<file path="src/rtl/lrx_cal_pkg.sv">
// Shared types for the LRX receive-delay calibration sequencer.
//   cal_state_e : sweep FSM states
//   trk_t       : window tracker record (current run start, best window, run flag)
//   TAP_W_DEF   : tap width the tracker record is sized for
package lrx_cal_pkg;

   localparam int unsigned TAP_W_DEF = 9;

   typedef enum logic [3:0] {
      StIdle,
      StVtcLow,
      StLoad,
      StLoadWait,
      StVtcHigh,
      StEval,
      StStep,
      StFinal,
      StDone
   } cal_state_e;

   typedef struct packed {
      logic [TAP_W_DEF-1:0] run_start;
      logic [TAP_W_DEF-1:0] best_start;
      logic [TAP_W_DEF-1:0] best_end;
      logic                 in_run;
   } trk_t;

endpackage

</file>
<file path="src/rtl/cal_window_tracker.sv">
// Longest-contiguous-passing-window tracker for the tap sweep.
//   clk, rst   : app_clk, async active-high reset
//   clear      : drop all history (start of a calibration)
//   eval       : one sweep point result is presented this cycle
//   pass, tap  : result and tap value of that point
//   best_start / best_end / best_width : best window so far (width = end - start)
//   any_pass   : at least one passing point has been recorded
module cal_window_tracker
   import lrx_cal_pkg::*;
(
   input  logic                 clk,
   input  logic                 rst,
   input  logic                 clear,
   input  logic                 eval,
   input  logic                 pass,
   input  logic [TAP_W_DEF-1:0] tap,
   output logic [TAP_W_DEF-1:0] best_start,
   output logic [TAP_W_DEF-1:0] best_end,
   output logic [TAP_W_DEF-1:0] best_width,
   output logic                 any_pass
);

   trk_t trk_q, trk_d;
   logic any_q, any_d;
   logic [TAP_W_DEF-1:0] cur_start;
   logic [TAP_W_DEF-1:0] cur_width;

   // A pass outside a run opens a new run at this tap.
   assign cur_start = trk_q.in_run ? trk_q.run_start : tap;
   assign cur_width = tap - cur_start;

   assign best_start = trk_q.best_start;
   assign best_end   = trk_q.best_end;
   assign best_width = trk_q.best_end - trk_q.best_start;
   assign any_pass   = any_q;

   always_comb begin
      trk_d = trk_q;
      any_d = any_q;
      if (clear) begin
         trk_d = '0;
         any_d = 1'b0;
      end else if (eval) begin
         if (pass) begin
            trk_d.run_start = cur_start;
            trk_d.in_run    = 1'b1;
            // Strict compare keeps the earlier of two equal windows.
            if (!any_q || (cur_width > best_width)) begin
               trk_d.best_start = cur_start;
               trk_d.best_end   = tap;
               any_d            = 1'b1;
            end
         end else begin
            trk_d.in_run = 1'b0;
         end
      end
   end

   always_ff @(posedge clk or posedge rst) begin
      if (rst) begin
         trk_q <= '0;
         any_q <= 1'b0;
      end else begin
         trk_q <= trk_d;
         any_q <= any_d;
      end
   end

endmodule

</file>
<file path="src/rtl/iodelay_tap_sweep_ctrl.sv">
// Per-lane IODELAY tap sweep and centring sequencer (app_clk domain).
// For each sweep point: drop EN_VTC, load the tap, raise EN_VTC, sample the
// checker's sticky error; afterwards load the centre of the longest passing window.
//   clk, rst        : app_clk, async active-high reset
//   start_i         : calibration start pulse (ignored while busy_o)
//   error_sb_i      : sticky lane error, cleared by the checker on EN_VTC fall
//   en_vtc_o        : EN_VTC to delay element and checker
//   dly_load_o      : one-cycle delay load strobe
//   dly_cntvalue_o  : tap to load, stable between loads
//   busy_o, done_o, fail_o : status (fail_o valid with done_o)
//   win_start_o, win_end_o, final_tap_o : calibration result
module iodelay_tap_sweep_ctrl
   import lrx_cal_pkg::*;
#(
   parameter int unsigned TAP_W      = TAP_W_DEF,
   parameter int unsigned TAP_MAX    = 511,
   parameter int unsigned TAP_STEP   = 8,
   parameter int unsigned SETTLE_CYC = 16,
   parameter int unsigned CHECK_CYC  = 256,
   parameter int unsigned MIN_WINDOW = 16
) (
   input  logic             clk,
   input  logic             rst,
   input  logic             start_i,
   input  logic             error_sb_i,
   output logic             en_vtc_o,
   output logic             dly_load_o,
   output logic [TAP_W-1:0] dly_cntvalue_o,
   output logic             busy_o,
   output logic             done_o,
   output logic             fail_o,
   output logic [TAP_W-1:0] win_start_o,
   output logic [TAP_W-1:0] win_end_o,
   output logic [TAP_W-1:0] final_tap_o
);

   localparam int unsigned TmrMax = (CHECK_CYC > SETTLE_CYC) ? CHECK_CYC : SETTLE_CYC;
   localparam int unsigned TmrW   = $clog2(TmrMax);
   localparam logic [TmrW-1:0] SettleLd = TmrW'(SETTLE_CYC - 1);
   localparam logic [TmrW-1:0] CheckLd  = TmrW'(CHECK_CYC - 1);

   // The tracker record in the package is sized for the default tap width.
   if (TAP_W != TAP_W_DEF) begin : g_bad_tap_w
      $error("TAP_W must equal lrx_cal_pkg::TAP_W_DEF");
   end

   cal_state_e       state_q, state_d;
   logic [TAP_W-1:0] tap_q, tap_d;
   logic [TAP_W-1:0] cnt_q, cnt_d;
   logic [TAP_W-1:0] final_tap_q, final_tap_d;
   logic [TmrW-1:0]  timer_q, timer_d;
   logic             final_phase_q, final_phase_d;
   logic             sample_q, sample_d;
   logic             done_q, done_d;
   logic             fail_q, fail_d;

   logic             trk_clear, trk_eval;
   logic [TAP_W-1:0] best_start, best_end, best_width, centre;
   logic             any_pass, win_fail, tap_over;
   logic [TAP_W:0]   tap_next;

   // One extra bit so the last-point test cannot wrap.
   assign tap_next = {1'b0, tap_q} + (TAP_W+1)'(TAP_STEP);
   assign tap_over = tap_next > (TAP_W+1)'(TAP_MAX);
   assign centre   = best_start + (best_width >> 1);
   assign win_fail = !any_pass || (best_width < TAP_W'(MIN_WINDOW));
   assign trk_eval = (state_q == StEval) && !final_phase_q;

   cal_window_tracker u_tracker (
      .clk        (clk),
      .rst        (rst),
      .clear      (trk_clear),
      .eval       (trk_eval),
      .pass       (!sample_q),
      .tap        (tap_q),
      .best_start (best_start),
      .best_end   (best_end),
      .best_width (best_width),
      .any_pass   (any_pass)
   );

   always_comb begin
      state_d       = state_q;
      tap_d         = tap_q;
      cnt_d         = cnt_q;
      final_tap_d   = final_tap_q;
      timer_d       = (timer_q != '0) ? timer_q - 1'b1 : timer_q;
      final_phase_d = final_phase_q;
      sample_d      = sample_q;
      done_d        = done_q;
      fail_d        = fail_q;
      trk_clear     = 1'b0;
      case (state_q)
         StIdle, StDone: begin
            if (start_i) begin
               state_d       = StVtcLow;
               tap_d         = '0;
               timer_d       = SettleLd;
               final_phase_d = 1'b0;
               done_d        = 1'b0;
               fail_d        = 1'b0;
               final_tap_d   = '0;
               trk_clear     = 1'b1;
            end else if (state_q == StDone) begin
               state_d = StIdle;
            end
         end
         StVtcLow: begin
            if (timer_q == '0) begin
               state_d = StLoad;
               cnt_d   = tap_q;
            end
         end
         StLoad: begin
            state_d = StLoadWait;
            timer_d = SettleLd;
         end
         StLoadWait: begin
            if (timer_q == '0) begin
               state_d = StVtcHigh;
               timer_d = CheckLd;
            end
         end
         StVtcHigh: begin
            if (timer_q == '0) begin
               state_d  = StEval;
               sample_d = error_sb_i;
            end
         end
         StEval: state_d = StStep;
         StStep: begin
            if (final_phase_q) begin
               state_d     = StDone;
               done_d      = 1'b1;
               final_tap_d = tap_q;
            end else if (tap_over) begin
               state_d = StFinal;
            end else begin
               state_d = StVtcLow;
               tap_d   = tap_next[TAP_W-1:0];
               timer_d = SettleLd;
            end
         end
         StFinal: begin
            if (win_fail) begin
               state_d     = StDone;
               done_d      = 1'b1;
               fail_d      = 1'b1;
               final_tap_d = '0;
            end else begin
               state_d       = StVtcLow;
               tap_d         = centre;
               final_phase_d = 1'b1;
               timer_d       = SettleLd;
            end
         end
         default: state_d = StIdle;
      endcase
   end

   always_ff @(posedge clk or posedge rst) begin
      if (rst) begin
         state_q       <= StIdle;
         tap_q         <= '0;
         cnt_q         <= '0;
         final_tap_q   <= '0;
         timer_q       <= '0;
         final_phase_q <= 1'b0;
         sample_q      <= 1'b0;
         done_q        <= 1'b0;
         fail_q        <= 1'b0;
      end else begin
         state_q       <= state_d;
         tap_q         <= tap_d;
         cnt_q         <= cnt_d;
         final_tap_q   <= final_tap_d;
         timer_q       <= timer_d;
         final_phase_q <= final_phase_d;
         sample_q      <= sample_d;
         done_q        <= done_d;
         fail_q        <= fail_d;
      end
   end

   // EN_VTC is decoded from state so it only moves on transitions and is low around loads.
   assign en_vtc_o       = !(state_q inside {StVtcLow, StLoad, StLoadWait});
   assign dly_load_o     = (state_q == StLoad);
   assign busy_o         = !(state_q inside {StIdle, StDone});
   assign dly_cntvalue_o = cnt_q;
   assign done_o         = done_q;
   assign fail_o         = fail_q;
   assign final_tap_o    = final_tap_q;
   assign win_start_o    = best_start;
   assign win_end_o      = best_end;

endmodule

</file>
<file path="config.mk">
export PLATFORM = asap7
export DESIGN_NAME = iodelay_tap_sweep_ctrl
export DESIGN_NICKNAME = d
export VERILOG_FILES = /design/src/rtl/lrx_cal_pkg.sv /design/src/rtl/cal_window_tracker.sv /design/src/rtl/iodelay_tap_sweep_ctrl.sv
export SDC_FILE = /design/constraint.sdc
export NUM_CORES = 1
export LEC_CHECK = 0
export BUFFER_PORTS_ARGS = -buffer_cell BUFx2_ASAP7_75t_R
export CORE_ASPECT_RATIO = 0.8
export CORE_MARGIN = 2
export CORE_UTILIZATION = 40
export CORNER = BC
export DETAILED_ROUTE_END_ITERATION = 6
export GPL_TIMING_DRIVEN = 0
export RECOVER_POWER = 50
export SYNTH_ARGS = -nofsm -noshare
export SYNTH_HDL_FRONTEND = slang
export SYNTH_SLANG_ARGS = --single-unit
</file>
<file path="constraint.sdc">
# times in ps, capacitances in fF
create_clock -name clk -period 400 [get_ports clk]
set_clock_uncertainty 10 [all_clocks]
set_input_delay 60 -clock clk [delete_from_list [all_inputs] [get_ports clk]]
set_output_delay 60 -clock clk [all_outputs]
set_load 1 [all_outputs]
</file>
<file path="asap7_excerpts/config.mk">
# Some lines of asap7/config.mk
# A value set with ?= is a default, which the design's own settings replace.
export DONT_USE_CELLS          = *x1p*_ASAP7* *xp*_ASAP7*
export DONT_USE_CELLS          += SDF* ICG*
export IO_PLACER_H             ?= M4
export IO_PLACER_V             ?= M5
export MIN_ROUTING_LAYER       ?= M2
export MIN_CLK_ROUTING_LAYER   ?= M4
export MAX_ROUTING_LAYER       ?= M7
</file>
<file path="asap7_excerpts/tech.lef">
# Some lines of asap7/lef/asap7_tech_1x_201209.lef
LAYER M2
  TYPE ROUTING ;
  DIRECTION HORIZONTAL ;
  WIDTH 0.018 ;
  PITCH 0.045 0.036 ;
END M2
LAYER M3
  TYPE ROUTING ;
  DIRECTION VERTICAL ;
  PITCH 0.036 ;
  WIDTH 0.018 ;
END M3
LAYER M4
  TYPE ROUTING ;
  DIRECTION HORIZONTAL ;
  PITCH 0.048 ;
  WIDTH 0.024 ;
END M4
LAYER M5
  TYPE ROUTING ;
  DIRECTION VERTICAL ;
  PITCH 0.048 ;
  WIDTH 0.024 ;
END M5
LAYER M6
  TYPE ROUTING ;
  DIRECTION HORIZONTAL ;
  PITCH 0.064 ;
  WIDTH 0.032 ;
END M6
LAYER M7
  TYPE ROUTING ;
  DIRECTION VERTICAL ;
  PITCH 0.064 ;
  WIDTH 0.032 ;
  TYPE ROUTING ;
  DIRECTION VERTICAL ;
END M7
# Some lines of asap7/lef/asap7sc7p5t_28_R_1x_220121a.lef
SITE asap7sc7p5t
  CLASS CORE ;
  SIZE 0.054 BY 0.270 ;
END asap7sc7p5t
</file>
<file path="asap7_excerpts/setRC.tcl">
# Some lines of asap7/setRC.tcl
# kohm/um and fF/um, for estimates until the routed wires are extracted.
set_layer_rc -layer M2 -resistance 4.62311E-02 -capacitance 1.84542E-01
set_layer_rc -layer M3 -resistance 3.63251E-02 -capacitance 1.53955E-01
set_layer_rc -layer M4 -resistance 2.03083E-02 -capacitance 1.89434E-01
set_layer_rc -layer M5 -resistance 1.93005E-02 -capacitance 1.71593E-01
set_layer_rc -layer M6 -resistance 1.18619E-02 -capacitance 1.76146E-01
set_layer_rc -layer M7 -resistance 1.25311E-02 -capacitance 1.47030E-01
set_wire_rc -signal -resistance 3.23151E-02 -capacitance 1.73323E-01
set_wire_rc -clock -resistance 5.13971E-02 -capacitance 1.44549E-01
</file>
<file path="asap7_excerpts/cells.lib">
/* Excerpt of the cell library that the flow read, with its values unchanged. It holds, for a
   selection of cell families, the type with the most instances after synthesis of the first run. It
   also covers part of the worst setup path after layout of the first run. Delay tables are given
   for some arcs of that path, cut to the rows and columns near its slews and loads. Where several
   tables fit an arc's edges, the slowest sets its delay; tables that set no delay on this path are
   left out. Further tables are examples, with their first few index points only. All files have the
   units and conditions of the first. Everything else is left out. */
/* asap7/lib/NLDM/asap7sc7p5t_AO_RVT_FF_nldm_211120.lib.gz */
library (asap7sc7p5t_AO_RVT_FF_nldm_211120) {
  delay_model : table_lookup;
  capacitive_load_unit (1,ff);
  leakage_power_unit : "1pW";
  time_unit : "1ps";
  voltage_unit : "1V";
  nom_temperature : 0;
  nom_voltage : 0.77;
  operating_conditions (PVT_0P77V_0C) {
    process : 1;
    temperature : 0;
    voltage : 0.77;
  }
  lu_table_template (delay_template_7x7_x1) {
    variable_1 : input_net_transition;
    variable_2 : total_output_net_capacitance;
  }
  cell (AO21x1_ASAP7_75t_R) {
    area : 0.08748;
    leakage_power () {
      value : 82.0151;
    }
    pin (Y) {
      direction : output;
      function : "(A1 * A2) + (B)";
    }
    pin (A1) {
      direction : input;
      capacitance : 0.620008;
      rise_capacitance : 0.620008;
      fall_capacitance : 0.611597;
    }
    pin (A2) {
      direction : input;
      capacitance : 0.634173;
      rise_capacitance : 0.634173;
      fall_capacitance : 0.634001;
    }
    pin (B) {
      direction : input;
      capacitance : 0.634463;
      rise_capacitance : 0.626818;
      fall_capacitance : 0.634463;
    }
  }
  cell (AO32x1_ASAP7_75t_R) {
    area : 0.11664;
    pin (Y) {
      direction : output;
      function : "(A1 * A2 * A3) + (B1 * B2)";
      timing () {
        related_pin : "A3";
        timing_sense : positive_unate;
        timing_type : combinational;
        when : "(A1 * A2 * B1 * !B2)";
        cell_fall (delay_template_7x7_x1) {
          index_1 ("10, 20");
          index_2 ("0.72, 1.44, 2.88");
          values ( \
            "22.9858, 25.4616, 29.5861", \
            "25.3954, 27.8719, 31.988" \
          );
        }
      }
    }
    pin (A1) {
      direction : input;
      capacitance : 0.555933;
      rise_capacitance : 0.551033;
      fall_capacitance : 0.555933;
    }
    pin (A2) {
      direction : input;
      capacitance : 0.469737;
      rise_capacitance : 0.469737;
      fall_capacitance : 0.466388;
    }
    pin (A3) {
      direction : input;
      capacitance : 0.517448;
      rise_capacitance : 0.517448;
      fall_capacitance : 0.513832;
    }
    pin (B1) {
      direction : input;
      capacitance : 0.485909;
      rise_capacitance : 0.485159;
      fall_capacitance : 0.485909;
    }
    pin (B2) {
      direction : input;
      capacitance : 0.443089;
      rise_capacitance : 0.443089;
      fall_capacitance : 0.437955;
    }
  }
}
/* asap7/lib/NLDM/asap7sc7p5t_INVBUF_RVT_FF_nldm_220122.lib.gz */
library (asap7sc7p5t_INVBUF_RVT_FF_nldm_211120) {
  lu_table_template (delay_template_7x7_x1) {
    variable_1 : input_net_transition;
    variable_2 : total_output_net_capacitance;
  }
  cell (BUFx3_ASAP7_75t_R) {
    area : 0.08748;
    pin (Y) {
      direction : output;
      function : "A";
      timing () {
        related_pin : "A";
        timing_sense : positive_unate;
        timing_type : combinational;
        cell_fall (delay_template_7x7_x1) {
          index_1 ("10, 20, 40");
          index_2 ("2.88, 5.76, 11.52");
          values ( \
            "15.4008, 18.1104, 22.91", \
            "18.4813, 21.196, 26.0084", \
            "23.1935, 26.0286, 30.9357" \
          );
        }
      }
    }
    pin (A) {
      direction : input;
      capacitance : 0.693513;
      rise_capacitance : 0.693366;
      fall_capacitance : 0.693513;
    }
  }
  cell (INVx1_ASAP7_75t_R) {
    area : 0.04374;
    leakage_power () {
      value : 32.6162;
    }
    pin (Y) {
      direction : output;
      function : "!A";
    }
    pin (A) {
      direction : input;
      capacitance : 0.683716;
      rise_capacitance : 0.683678;
      fall_capacitance : 0.683716;
    }
  }
}
/* asap7/lib/NLDM/asap7sc7p5t_OA_RVT_FF_nldm_211120.lib.gz */
library (asap7sc7p5t_OA_RVT_FF_nldm_211120) {
  lu_table_template (delay_template_7x7_x1) {
    variable_1 : input_net_transition;
    variable_2 : total_output_net_capacitance;
  }
  cell (OA21x2_ASAP7_75t_R) {
    area : 0.10206;
    leakage_power () {
      value : 118.393;
    }
    pin (Y) {
      direction : output;
      function : "(A1 * B) + (A2 * B)";
    }
    pin (A1) {
      direction : input;
      capacitance : 0.618357;
      rise_capacitance : 0.61012;
      fall_capacitance : 0.618357;
    }
    pin (A2) {
      direction : input;
      capacitance : 0.64849;
      rise_capacitance : 0.64849;
      fall_capacitance : 0.648421;
    }
    pin (B) {
      direction : input;
      capacitance : 0.636321;
      rise_capacitance : 0.636321;
      fall_capacitance : 0.629252;
    }
  }
  cell (OAI21x1_ASAP7_75t_R) {
    area : 0.11664;
    pin (Y) {
      direction : output;
      function : "(!A1 * !A2) + (!B)";
      timing () {
        related_pin : "A2";
        timing_sense : negative_unate;
        timing_type : combinational;
        cell_rise (delay_template_7x7_x1) {
          index_1 ("5, 10");
          index_2 ("0.72, 1.44, 2.88");
          values ( \
            "7.62249, 9.5004, 13.1941", \
            "8.79694, 10.7015, 14.4116" \
          );
        }
      }
    }
    pin (A1) {
      direction : input;
      capacitance : 1.23921;
      rise_capacitance : 1.23921;
      fall_capacitance : 1.22492;
    }
    pin (A2) {
      direction : input;
      capacitance : 1.07892;
      rise_capacitance : 1.07761;
      fall_capacitance : 1.07892;
    }
    pin (B) {
      direction : input;
      capacitance : 1.37889;
      rise_capacitance : 1.37827;
      fall_capacitance : 1.37889;
    }
  }
}
/* asap7/lib/NLDM/asap7sc7p5t_SIMPLE_RVT_FF_nldm_211120.lib.gz */
library (asap7sc7p5t_SIMPLE_RVT_FF_nldm_250407) {
  lu_table_template (delay_template_7x7) {
    variable_1 : input_net_transition;
    variable_2 : total_output_net_capacitance;
  }
  cell (FAx1_ASAP7_75t_R) {
    area : 0.20412;
    pin (CON) {
      direction : output;
      function : "(!A * !B) + (!A * !CI) + (!B * !CI)";
      timing () {
        related_pin : "CI";
        timing_sense : negative_unate;
        timing_type : combinational;
        when : "(A * !B)";
        cell_fall (delay_template_7x7) {
          index_1 ("10, 20");
          index_2 ("2.88, 5.76");
          values ( \
            "21.48, 33.2613", \
            "24.4997, 36.3204" \
          );
        }
      }
    }
    pin (SN) {
      direction : output;
      function : "(A * B * !CI) + (A * !B * CI) + (!A * B * CI) + (!A * !B * !CI)";
    }
    pin (A) {
      direction : input;
      capacitance : 2.04328;
      rise_capacitance : 2.04328;
      fall_capacitance : 2.0414;
    }
    pin (B) {
      direction : input;
      capacitance : 2.24198;
      rise_capacitance : 2.23871;
      fall_capacitance : 2.24198;
    }
    pin (CI) {
      direction : input;
      capacitance : 1.65129;
      rise_capacitance : 1.64904;
      fall_capacitance : 1.65129;
    }
  }
  cell (NAND2x1_ASAP7_75t_R) {
    area : 0.08748;
    cell_leakage_power : 73.0228;
    leakage_power () {
      value : 73.0228;
    }
    pin (Y) {
      direction : output;
      function : "(!A) + (!B)";
    }
    pin (A) {
      direction : input;
      capacitance : 1.07898;
      rise_capacitance : 1.07898;
      fall_capacitance : 1.04531;
    }
    pin (B) {
      direction : input;
      capacitance : 1.08055;
      rise_capacitance : 1.07894;
      fall_capacitance : 1.08055;
    }
  }
  cell (OR3x1_ASAP7_75t_R) {
    area : 0.08748;
    pin (Y) {
      direction : output;
      function : "(A) + (B) + (C)";
      timing () {
        related_pin : "B";
        timing_sense : positive_unate;
        timing_type : combinational;
        cell_fall (delay_template_7x7) {
          index_1 ("10, 20");
          index_2 ("0.72, 1.44, 2.88");
          values ( \
            "20.2748, 22.8326, 27.0857", \
            "22.4748, 25.0305, 29.2927" \
          );
        }
      }
    }
    pin (A) {
      direction : input;
      capacitance : 0.653695;
      rise_capacitance : 0.653695;
      fall_capacitance : 0.652467;
    }
    pin (B) {
      direction : input;
      capacitance : 0.613187;
      rise_capacitance : 0.60146;
      fall_capacitance : 0.613187;
    }
    pin (C) {
      direction : input;
      capacitance : 0.646268;
      rise_capacitance : 0.633163;
      fall_capacitance : 0.646268;
    }
  }
}
/* asap7/lib/NLDM/asap7sc7p5t_SEQ_RVT_FF_nldm_220123.lib */
library (asap7sc7p5t_SEQ_RVT_FF_nldm_220123) {
  lu_table_template (delay_template_7x7) {
    variable_1 : input_net_transition;
    variable_2 : total_output_net_capacitance;
  }
  power_lut_template (passive_power_template_7x1) {
    variable_1 : input_transition_time;
  }
  cell (DFFASRHQNx1_ASAP7_75t_R) {
    area : 0.37908;
    leakage_power () {
      value : 190.671;
    }
    pin (QN) {
      direction : output;
      function : "IQN";
      timing () {
        related_pin : "CLK";
        timing_sense : non_unate;
        timing_type : rising_edge;
        cell_rise (delay_template_7x7) {
          index_1 ("10, 20");
          index_2 ("1.44, 2.88");
          values ( \
            "42.001, 47.8334", \
            "44.7092, 50.5411" \
          );
        }
      }
    }
    pin (CLK) {
      direction : input;
      capacitance : 0.503152;
      rise_capacitance : 0.503152;
      fall_capacitance : 0.502958;
      internal_power () {
        when : "(!D * !RESETN * !SETN * !QN)";
        rise_power (passive_power_template_7x1) {
          index_1 ("5, 10");
          values ( \
            "0.3345, 0.32966" \
          );
        }
      }
    }
    pin (D) {
      direction : input;
      capacitance : 0.623429;
      rise_capacitance : 0.623429;
      fall_capacitance : 0.620511;
    }
    pin (RESETN) {
      direction : input;
      capacitance : 0.802909;
      rise_capacitance : 0.802909;
      fall_capacitance : 0.800303;
    }
    pin (SETN) {
      direction : input;
      capacitance : 1.16446;
      rise_capacitance : 1.16211;
      fall_capacitance : 1.16446;
    }
    ff (IQN,IQNN) {
      clear : "!SETN";
      clocked_on : "CLK";
      next_state : "!D";
      preset : "!RESETN";
    }
  }
}
</file>
The excerpt's cells in the synthesized netlist of the first run.
Instances and area: INVx1 (count 74, total area 3.237 um2); DFFASRHQNx1 (count 72, total area 27.294 um2); NAND2x1 (count 43, total area 3.762 um2); AO21x1 (count 39, total area 3.412 um2); OA21x2 (count 37, total area 3.776 um2); OR3x1 (count 32, total area 2.799 um2); OAI21x1 (count 21, total area 2.449 um2); AO32x1 (count 9, total area 1.050 um2); BUFx3 (count 6, total area 0.525 um2); FAx1 (count 5, total area 1.021 um2); types not in the excerpt (38) (count 289, total area 34.948 um2); all cells (count 627, total area 84.272 um2).

Cell delays on the worst setup path of the routed design of the first run. Loads are pin plus wire capacitance. Wire resistance can move a delay away from a plain table lookup.

Path kind: flip-flop to flip-flop. Clock arrival at the launching flip-flop: 47.9 ps.

Arc by arc: DFFASRHQNx1 (timing arc CLK->QN, edge in and out rise->rise, wire delay to the input 0.0 ps, input slew 18.7 ps, load 2.24 fF, cell delay 47.5 ps, arrival at the output 95.4 ps); INVx2 (timing arc A->Y, edge in and out rise->fall, wire delay to the input 0.2 ps, input slew 23.7 ps, load 2.94 fF, cell delay 10.3 ps, arrival at the output 105.9 ps); BUFx6f (timing arc A->Y, edge in and out fall->fall, wire delay to the input 0.3 ps, input slew 13.0 ps, load 10.77 fF, cell delay 17.6 ps, arrival at the output 123.8 ps); NAND2x1 (timing arc A->Y, edge in and out fall->rise, wire delay to the input 1.5 ps, input slew 14.5 ps, load 0.74 fF, cell delay 10.8 ps, arrival at the output 136.0 ps); OA21x2 (timing arc B->Y, edge in and out rise->rise, wire delay to the input 0.1 ps, input slew 14.6 ps, load 3.08 fF, cell delay 20.7 ps, arrival at the output 156.8 ps); FAx1 (timing arc CI->CON, edge in and out rise->fall, wire delay to the input 0.4 ps, input slew 13.9 ps, load 2.99 fF, cell delay 23.0 ps, arrival at the output 180.2 ps); BUFx3 (timing arc A->Y, edge in and out fall->fall, wire delay to the input 0.2 ps, input slew 37.6 ps, load 3.38 fF, cell delay 23.0 ps, arrival at the output 203.4 ps); OR3x1 (timing arc B->Y, edge in and out fall->fall, wire delay to the input 0.2 ps, input slew 10.2 ps, load 1.30 fF, cell delay 22.3 ps, arrival at the output 225.9 ps); AO32x1 (timing arc A3->Y, edge in and out fall->fall, wire delay to the input 0.1 ps, input slew 11.6 ps, load 1.36 fF, cell delay 25.5 ps, arrival at the output 251.5 ps); AND2x2 (timing arc B->Y, edge in and out fall->fall, wire delay to the input 0.1 ps, input slew 12.1 ps, load 1.17 fF, cell delay 15.8 ps, arrival at the output 267.4 ps); MAJx2 (timing arc C->Y, edge in and out fall->fall, wire delay to the input 0.1 ps, input slew 6.7 ps, load 1.17 fF, cell delay 19.4 ps, arrival at the output 286.9 ps); MAJx2 (timing arc C->Y, edge in and out fall->fall, wire delay to the input 0.1 ps, input slew 8.1 ps, load 1.54 fF, cell delay 20.4 ps, arrival at the output 307.4 ps); OAI21x1 (timing arc A2->Y, edge in and out fall->rise, wire delay to the input 0.2 ps, input slew 9.2 ps, load 1.18 fF, cell delay 9.8 ps, arrival at the output 317.4 ps); AOI211x1 (timing arc A2->Y, edge in and out rise->fall, wire delay to the input 0.1 ps, input slew 14.1 ps, load 2.09 fF, cell delay 19.8 ps, arrival at the output 337.4 ps); OA31x2 (timing arc A2->Y, edge in and out fall->fall, wire delay to the input 0.2 ps, input slew 28.5 ps, load 2.62 fF, cell delay 23.6 ps, arrival at the output 361.1 ps); BUFx12f (timing arc A->Y, edge in and out fall->fall, wire delay to the input 0.1 ps, input slew 12.9 ps, load 15.02 fF, cell delay 16.7 ps, arrival at the output 378.0 ps); BUFx12f (timing arc A->Y, edge in and out fall->fall, wire delay to the input 2.0 ps, input slew 13.3 ps, load 15.27 fF, cell delay 15.7 ps, arrival at the output 395.7 ps); OAI22x1 (timing arc B1->Y, edge in and out fall->rise, wire delay to the input 5.4 ps, input slew 20.7 ps, load 0.92 fF, cell delay 13.0 ps, arrival at the output 414.1 ps).

Arrival time: 414.2 ps. Data required time: 423.4 ps. Setup slack: 9.2 ps.

==> results.yml, run 1 <==
status:
  status: "completed"
sta:
  min_period_over_period: 0.977
  hold_viol: 0
  period_needed_ps: 391
  finalMaxSlewViolations: 0
  relSlewSlack: 0.374
  rsz0062_at_grt: "false"
  tightestPinTransition_ps: 200
  clock.fmax_mhz: 2560
  setup_viol: 0
  worst_slack_ps: 9.18
placed_design:
  io_buffer_count: 44
  dp.cells: 837
  gp_congestion: 0.562
  pre_cts_ws_ps: -35.5
  dp_hpwl_mm: 1.49
hold_path:
  hp-class: "input port to flop"
route:
  ant_nets: 0
  wirelength_mm: 1.91
  vias_per_cell: 7.20
  m3_length_um: 895
  wl_m2_um: 793
  wire_per_inst_um: 2.19
  firstDrtPassIters: 4
  drtIter0Drc: 150
  via_count: 6247
  drc: 0
  routed-wl-m4_um: 178
cells_and_area:
  layout.cells.non_filler: 868
  areaGrowthSynthToFinish_pct: 15.3
  drive_gt1_frac: 0.366
  nets: 778
  insertedDiodeCount: 0
  fin_util: 0.474
synthesis:
  yosysSeqAreaShare: 0.324
  yosys_register_bits: 72
  syn_avg_cell_area_um2: 0.134
  synth_top_cell_area_share: 0.324
  synthesis.area_um2: 84.3
  yosysUniqueCellTypes: 48
  synth_top_area_cell: "DFFASRHQNx1"
  synth_cells: 627
  ys_top_cells_by_area: "DFFASRHQNx1 (32%), XNOR2x2 (5.1%), OA21x2 (4.5%)"
  yosys_warnings: 1
setup_path:
  crit_chain: "INVx2, BUFx6f, NAND2x1, OA21x2, FAx1, BUFx3, OR3x1, AO32x1, AND2x2, MAJx2, MAJx2, OAI21x1, AOI211x1, OA31x2, BUFx12f, BUFx12f, OAI22x1"
  cp_max_fo: 10
  max_stage_delay_ps: 48
  endpoint_kind: "flop"
  cp_slowest_cell: "DFFASRHQNx1"
  setup.worst_path.class: "flop to flop"
  arrival_ps: 414
  worst-endpoint-required_ps: 423
  worst-r2r-setup-slack_ps: 9
  start_kind: "flop"
grt:
  grt_overflow: 0
  grt_pass1_vias: 5562
  grt_pass1_wl_mm: 2.94
  grt_max_degree: 42
  grtUsageTotal: 0.0665
clocking:
  cts_buffers: 9
  clkLatencyLatePin_ps: 49
  cts.clk_slew.worst_paths_ps: 20
  h-tree-depth: 3
  cts_tree: "done"
  clock_sinks: 72
  cts_buffer_depth: 2
  cts_root_buf: "BUFx4"
power_and_ir_drop:
  p_leak_nw: 71.6
  p_per_area_mw_per_mm2: 4300
  ir_drop_v: 0.00200
die:
  io_pins: 45
  start_util: 0.411
  die_area_um2: 344
  coreArea_um2: 205
  die_w_um: 20.2
  rows: 47
  die-height_um: 17.0
run:
  cap_violations: 0
-- report_power, final --
part	leakage (nW)	internal (mW)	total (mW)	switching, mW
clock	1.51	0.0984	0.208	0.110
sequential	8.47	0.196	0.196	0
combinational	61.7	0.000768	0.0130	0.0121
total	71.6	0.295	0.417	0.122
-- cell usage after synthesis (all sizes together) --
master / n
AO222: 1
OR2: 5
AO32: 9
BUF: 55
OA31: 4
OA21: 37
AOI22: 1
DFFASRHQN: 72
AOI21: 13
OAI21: 21
MAJ: 10
INV: 78
NOR3: 3
XOR2: 6
OA211: 13
AO22: 7
NAND2: 43
AO211: 2
TIEHI: 1
AOI211: 1
OR3: 35
AND2: 30
AND4: 6
AND3: 27
NOR2: 14
OR4: 8
FA: 5
AO221: 8
OR5: 1
OA22: 2
NAND3: 5
AO31: 3
AO21: 40
OAI22: 22
XNOR2: 39
-- layer usage --
metal,up-vias,global-route usage,part of all wire
M6,0,0,0
M4,37,0.0219,0.093
M3,355,0.125,0.47
M7,-,0,0
M2,3536,0.163,0.42
M1,2319,-,-
M5,0,0.0130,0.020
-- critical path: cells and delay by family, from the launching register on --
kind,cells,cell delay [ps]
AOI/OAI and AO/OA,6,112
buffers and inverters,5,83
adders and majority gates,3,63
and+or+nand+nor,3,49
DFF,1,48
-- cells by family after synthesis --
group | share of synthesized area
other | 0.000519
AOI/OAI and AO/OA | 0.260
adders and majority gates | 0.0277
DFF | 0.324
and+or+nand+nor | 0.197
xor gates and xnor gates | 0.0877
buffers and inverters | 0.103
-- placed cells by master, fill, tap and decap left out, types with 3 or more instances in the layout --
cell	n
BUFx2	80
INVx1	73
DFFASRHQNx1	72
TIEHIx1	72
NAND2x1	43
AO21x1	39
OA21x2	37
OR3x1	32
AND2x2	29
XNOR2x2	27
AND3x1	25
OAI22x1	22
OAI21x1	21
BUFx3	20
NOR2x1	14
AOI21x1	13
XNOR2x1	13
OA211x2	13
MAJx2	10
AO32x1	9
BUFx4	9
OR4x1	8
BUFx6f	8
AO221x1	8
AO22x1	6
XOR2x2	6
AND4x1	6
NAND3x1	5
OR2x2	5
FAx1	5
INVx2	4
OA31x2	4
BUFx4f	3
AO31x2	3
BUFx12f	3
-- state kept, by name (all words and copies together), names as in the netlist --
register and count:
tap_q 9, state_q 4, fail_o 1, timer_q 8
u_tracker.trk_q 10, dly_cntvalue_o 9, done_o 1, sample_q 1
u_tracker.best_end 9, final_phase_q 1, u_tracker.any_pass 1, final_tap_o 9
u_tracker.best_start 9
-- final timing paths --
kind / cells after the start / to / start
max in group asynchronous: 3 / u_tracker.best_start[2] / rst
worst max-delay path: 17 / u_tracker.best_start[8] / u_tracker.trk_q[0]
worst min-delay path: 3 / sample_q / error_sb_i
worst max register to register: 17 / u_tracker.best_start[8] / u_tracker.trk_q[0]
min in group asynchronous: 2 / final_tap_o[2] / rst
worst min register to register: 1 / final_tap_o[6] / final_tap_o[6]
-- final cells by class --
cell class                 count  area, µm²
clock inverter                 4      0.612
sequential                    72       27.3
tap                           94       2.74
tie                           72       3.15
fill                        1071        108
timing repair buffer          59       4.62
inverter                      78       3.51
clock buffer                  12       1.46
multi-input combinational    422       48.4
buffer                        55       5.31
-- repair_timing --
action | CTS | global route
gates cloned | 0 | 1
hold buffers | 0 | 0
endpoints found under the setup margin | 19 | 21
pin swaps | 5 | 7
gates resized for setup | 0 | 4
setup buffers | 7 | 7
-- per-stage QoR --
stage | hold slack (ps) | area, µm² | TNS (ps) | power, mW
after floorplan | 26.9 | 87.5 | -25.4 | 0.213
after global placement | 28.0 | 93.4 | -431 | 0.216
after detailed placement | 28.3 | 93.8 | -482 | 0.216
after CTS | 20.2 | 96.5 | 0 | 0.422
after global routing | 25.3 | 97.1 | 0 | 0.431
final | 28.0 | 97.1 | 0 | 0.417
Note: power is estimated with default switching activity, not from simulation.
==> inputs of run 2 (changes only) <==
--- a/config.mk
+++ b/config.mk
@@ -12,7 +12,6 @@
 export CORNER = BC
 export DETAILED_ROUTE_END_ITERATION = 6
 export GPL_TIMING_DRIVEN = 0
-export RECOVER_POWER = 50
 export SYNTH_ARGS = -nofsm -noshare
 export SYNTH_HDL_FRONTEND = slang
 export SYNTH_SLANG_ARGS = --single-unit
==> run 2 against run 1 <==
Core utilization up 0.13 points. Clock-buffer cell count unchanged. Wire length about the same. Critical path type unchanged. Sequential power about the same. Combinational power up 9%. Highest routed layer unchanged. Die area unchanged. Largest power group unchanged.
==> results.yml, run 2 (same netlist as run 1, synthesis figures left out) <==
route:
  drc: 0
  drtIter0Drc: 150
  via_count: 6249
  ant_nets: 0
  vias_per_cell: 7.20
  firstDrtPassIters: 4
  wirelength_mm: 1.90
  wire_per_inst_um: 2.19
power_and_ir_drop:
  finalPower_mw: 0.418
  p_per_area_mw_per_mm2: 4290
  p_leak_nw: 71.9
  ir_drop_v: 0.00200
cells_and_area:
  largest_reg_flops: 10
  areaGrowthSynthToFinish_pct: 15.6
  nFillCells: 1070
  final_cell_mix: "BUFx2 (79), INVx1 (72), DFFASRHQNx1 (72), TIEHIx1 (72), NAND2x1 (43)"
  layout.cells.non_filler: 868
  layout_commonest_cell: "BUFx2"
  top_register: "u_tracker.trk_q"
  insertedDiodeCount: 0
  drive_gt1_frac: 0.367
  nets: 778
setup_path:
  endpoint_kind: "flop"
  worst-endpoint-required_ps: 423
  arrival_ps: 414
  cp_max_fo: 10
  crit_start: "u_tracker.trk_q[0]"
  setup.worst_path.class: "flop to flop"
  reg2reg_depth: 17
  start_kind: "flop"
  r2r-start: "u_tracker.trk_q[0]"
placed_design:
  dp_hpwl_mm: 1.49
  dp.cells: 837
  io_buffer_count: 44
  gp_congestion: 0.562
  pre_cts_ws_ps: -35.5
hold_path:
  hp-class: "input port to asynchronous set/reset pin"
clocking:
  cts_buffer_depth: 2
  cts.clk_slew.worst_paths_ps: 20
  clock_sinks: 72
  cts_root_buf: "BUFx4"
  h-tree-depth: 3
  cts_buffers: 9
  cts_tree: "done"
  clkLatencyLatePin_ps: 49
  cts.hold.buffers_added: 0
sta:
  relSlewSlack: 0.638
  worst_slack_ps: 9.18
  finalMaxSlewViolations: 0
  tightestPinTransition_ps: 116
  min_period_over_period: 0.977
  setup_viol: 0
  period_needed_ps: 391
  hold_viol: 0
  rsz0062_at_grt: "false"
  clock.fmax_mhz: 2560
die:
  coreArea_um2: 205
  die-height_um: 17.0
  die_w_um: 20.2
  io_pins: 45
  rows: 47
  die_area_um2: 344
  start_util: 0.411
grt:
  grt_pass1_wl_mm: 2.94
  grt_pass1_vias: 5562
  grt_max_degree: 42
  grt_overflow: 0
  grtUsageTotal: 0.0665
status:
  status: "completed"
run:
  cap_violations: 0
[run 2: cell types whose count changed in the layout (fill, tap and decap cells not counted)]
cell	before	now
BUFx2	80	79
INVx2	4	5
BUFx16f	0	1
INVx1	73	72
[run 2: path summary, 6_finish.rpt]
kind / endpoint / slack, ps
max: u_tracker.best_start[8] / 9
min: final_tap_o[2] / 19
max reg2reg: u_tracker.best_start[8] / 9
min reg2reg: final_tap_o[6] / 29
max in group asynchronous: u_tracker.best_start[2] / 288
min in group clk: sample_q / 28
[run 2: metal layers]
| metal | GRT usage | vias up | routed length [µm] |
|---|---|---|---|
| M4 | 0.0219 | 37 | 177 |
| M5 | 0.0130 | 0 | 38 |
| M6 | 0 | 0 | 0 |
| M3 | 0.125 | 355 | 895 |
| M2 | 0.163 | 3538 | 792 |
| M1 | - | 2319 | - |
| M7 | 0 | - | 0 |
[run 2: cell type report]
cell class / instances / area [µm²] / share of cell area
tap: 94 / 2.74 / 0.0281
inverter: 78 / 3.53 / 0.0362
sequential: 72 / 27.3 / 0.280
multi-input combinational: 422 / 48.4 / 0.497
clock inverter: 4 / 0.612 / 0.00629
buffer: 55 / 5.31 / 0.0545
timing repair buffer: 59 / 4.87 / 0.0500
tie: 72 / 3.15 / 0.0323
clock buffer: 12 / 1.46 / 0.0150
[run 2: timing repair]
| item | in CTS | in global routing |
|---|---|---|
| resized for setup | 0 | 4 |
| endpoints found under the setup margin | 19 | 21 |
| cloned | 0 | 1 |
| setup buffers | 7 | 7 |
| pin swaps | 5 | 7 |
[run 2: stage by stage]
stage | util | TNS [ps] | instance area (µm²) | hold WS, ps
after CTS | 0.471 | 0 | 96.5 | 20.2
final | 0.475 | 0 | 97.4 | 18.6
after floorplan | - | -25.4 | 87.5 | 26.9
after global placement | 0.456 | -431 | 93.4 | 28.0
after global routing | 0.475 | 0 | 97.4 | 18.2
after detailed placement | 0.458 | -482 | 93.8 | 28.3
[run 2: critical path, cell delays in order (launching register included)]
cell and delay, ps:
DFFASRHQNx1 48, INVx2 10, BUFx6f 18, NAND2x1 11, OA21x2 21, FAx1 23
BUFx3 23, OR3x1 22, AO32x1 26, AND2x2 16, MAJx2 19, MAJx2 20
OAI21x1 10, AOI211x1 20, OA31x2 24, BUFx12f 17, BUFx12f 16, OAI22x1 13
[run 2: power by group]
group          switching, mW  internal [mW]
Clock                  0.110         0.0984
Sequential                 0          0.196
Combinational         0.0123        0.00183
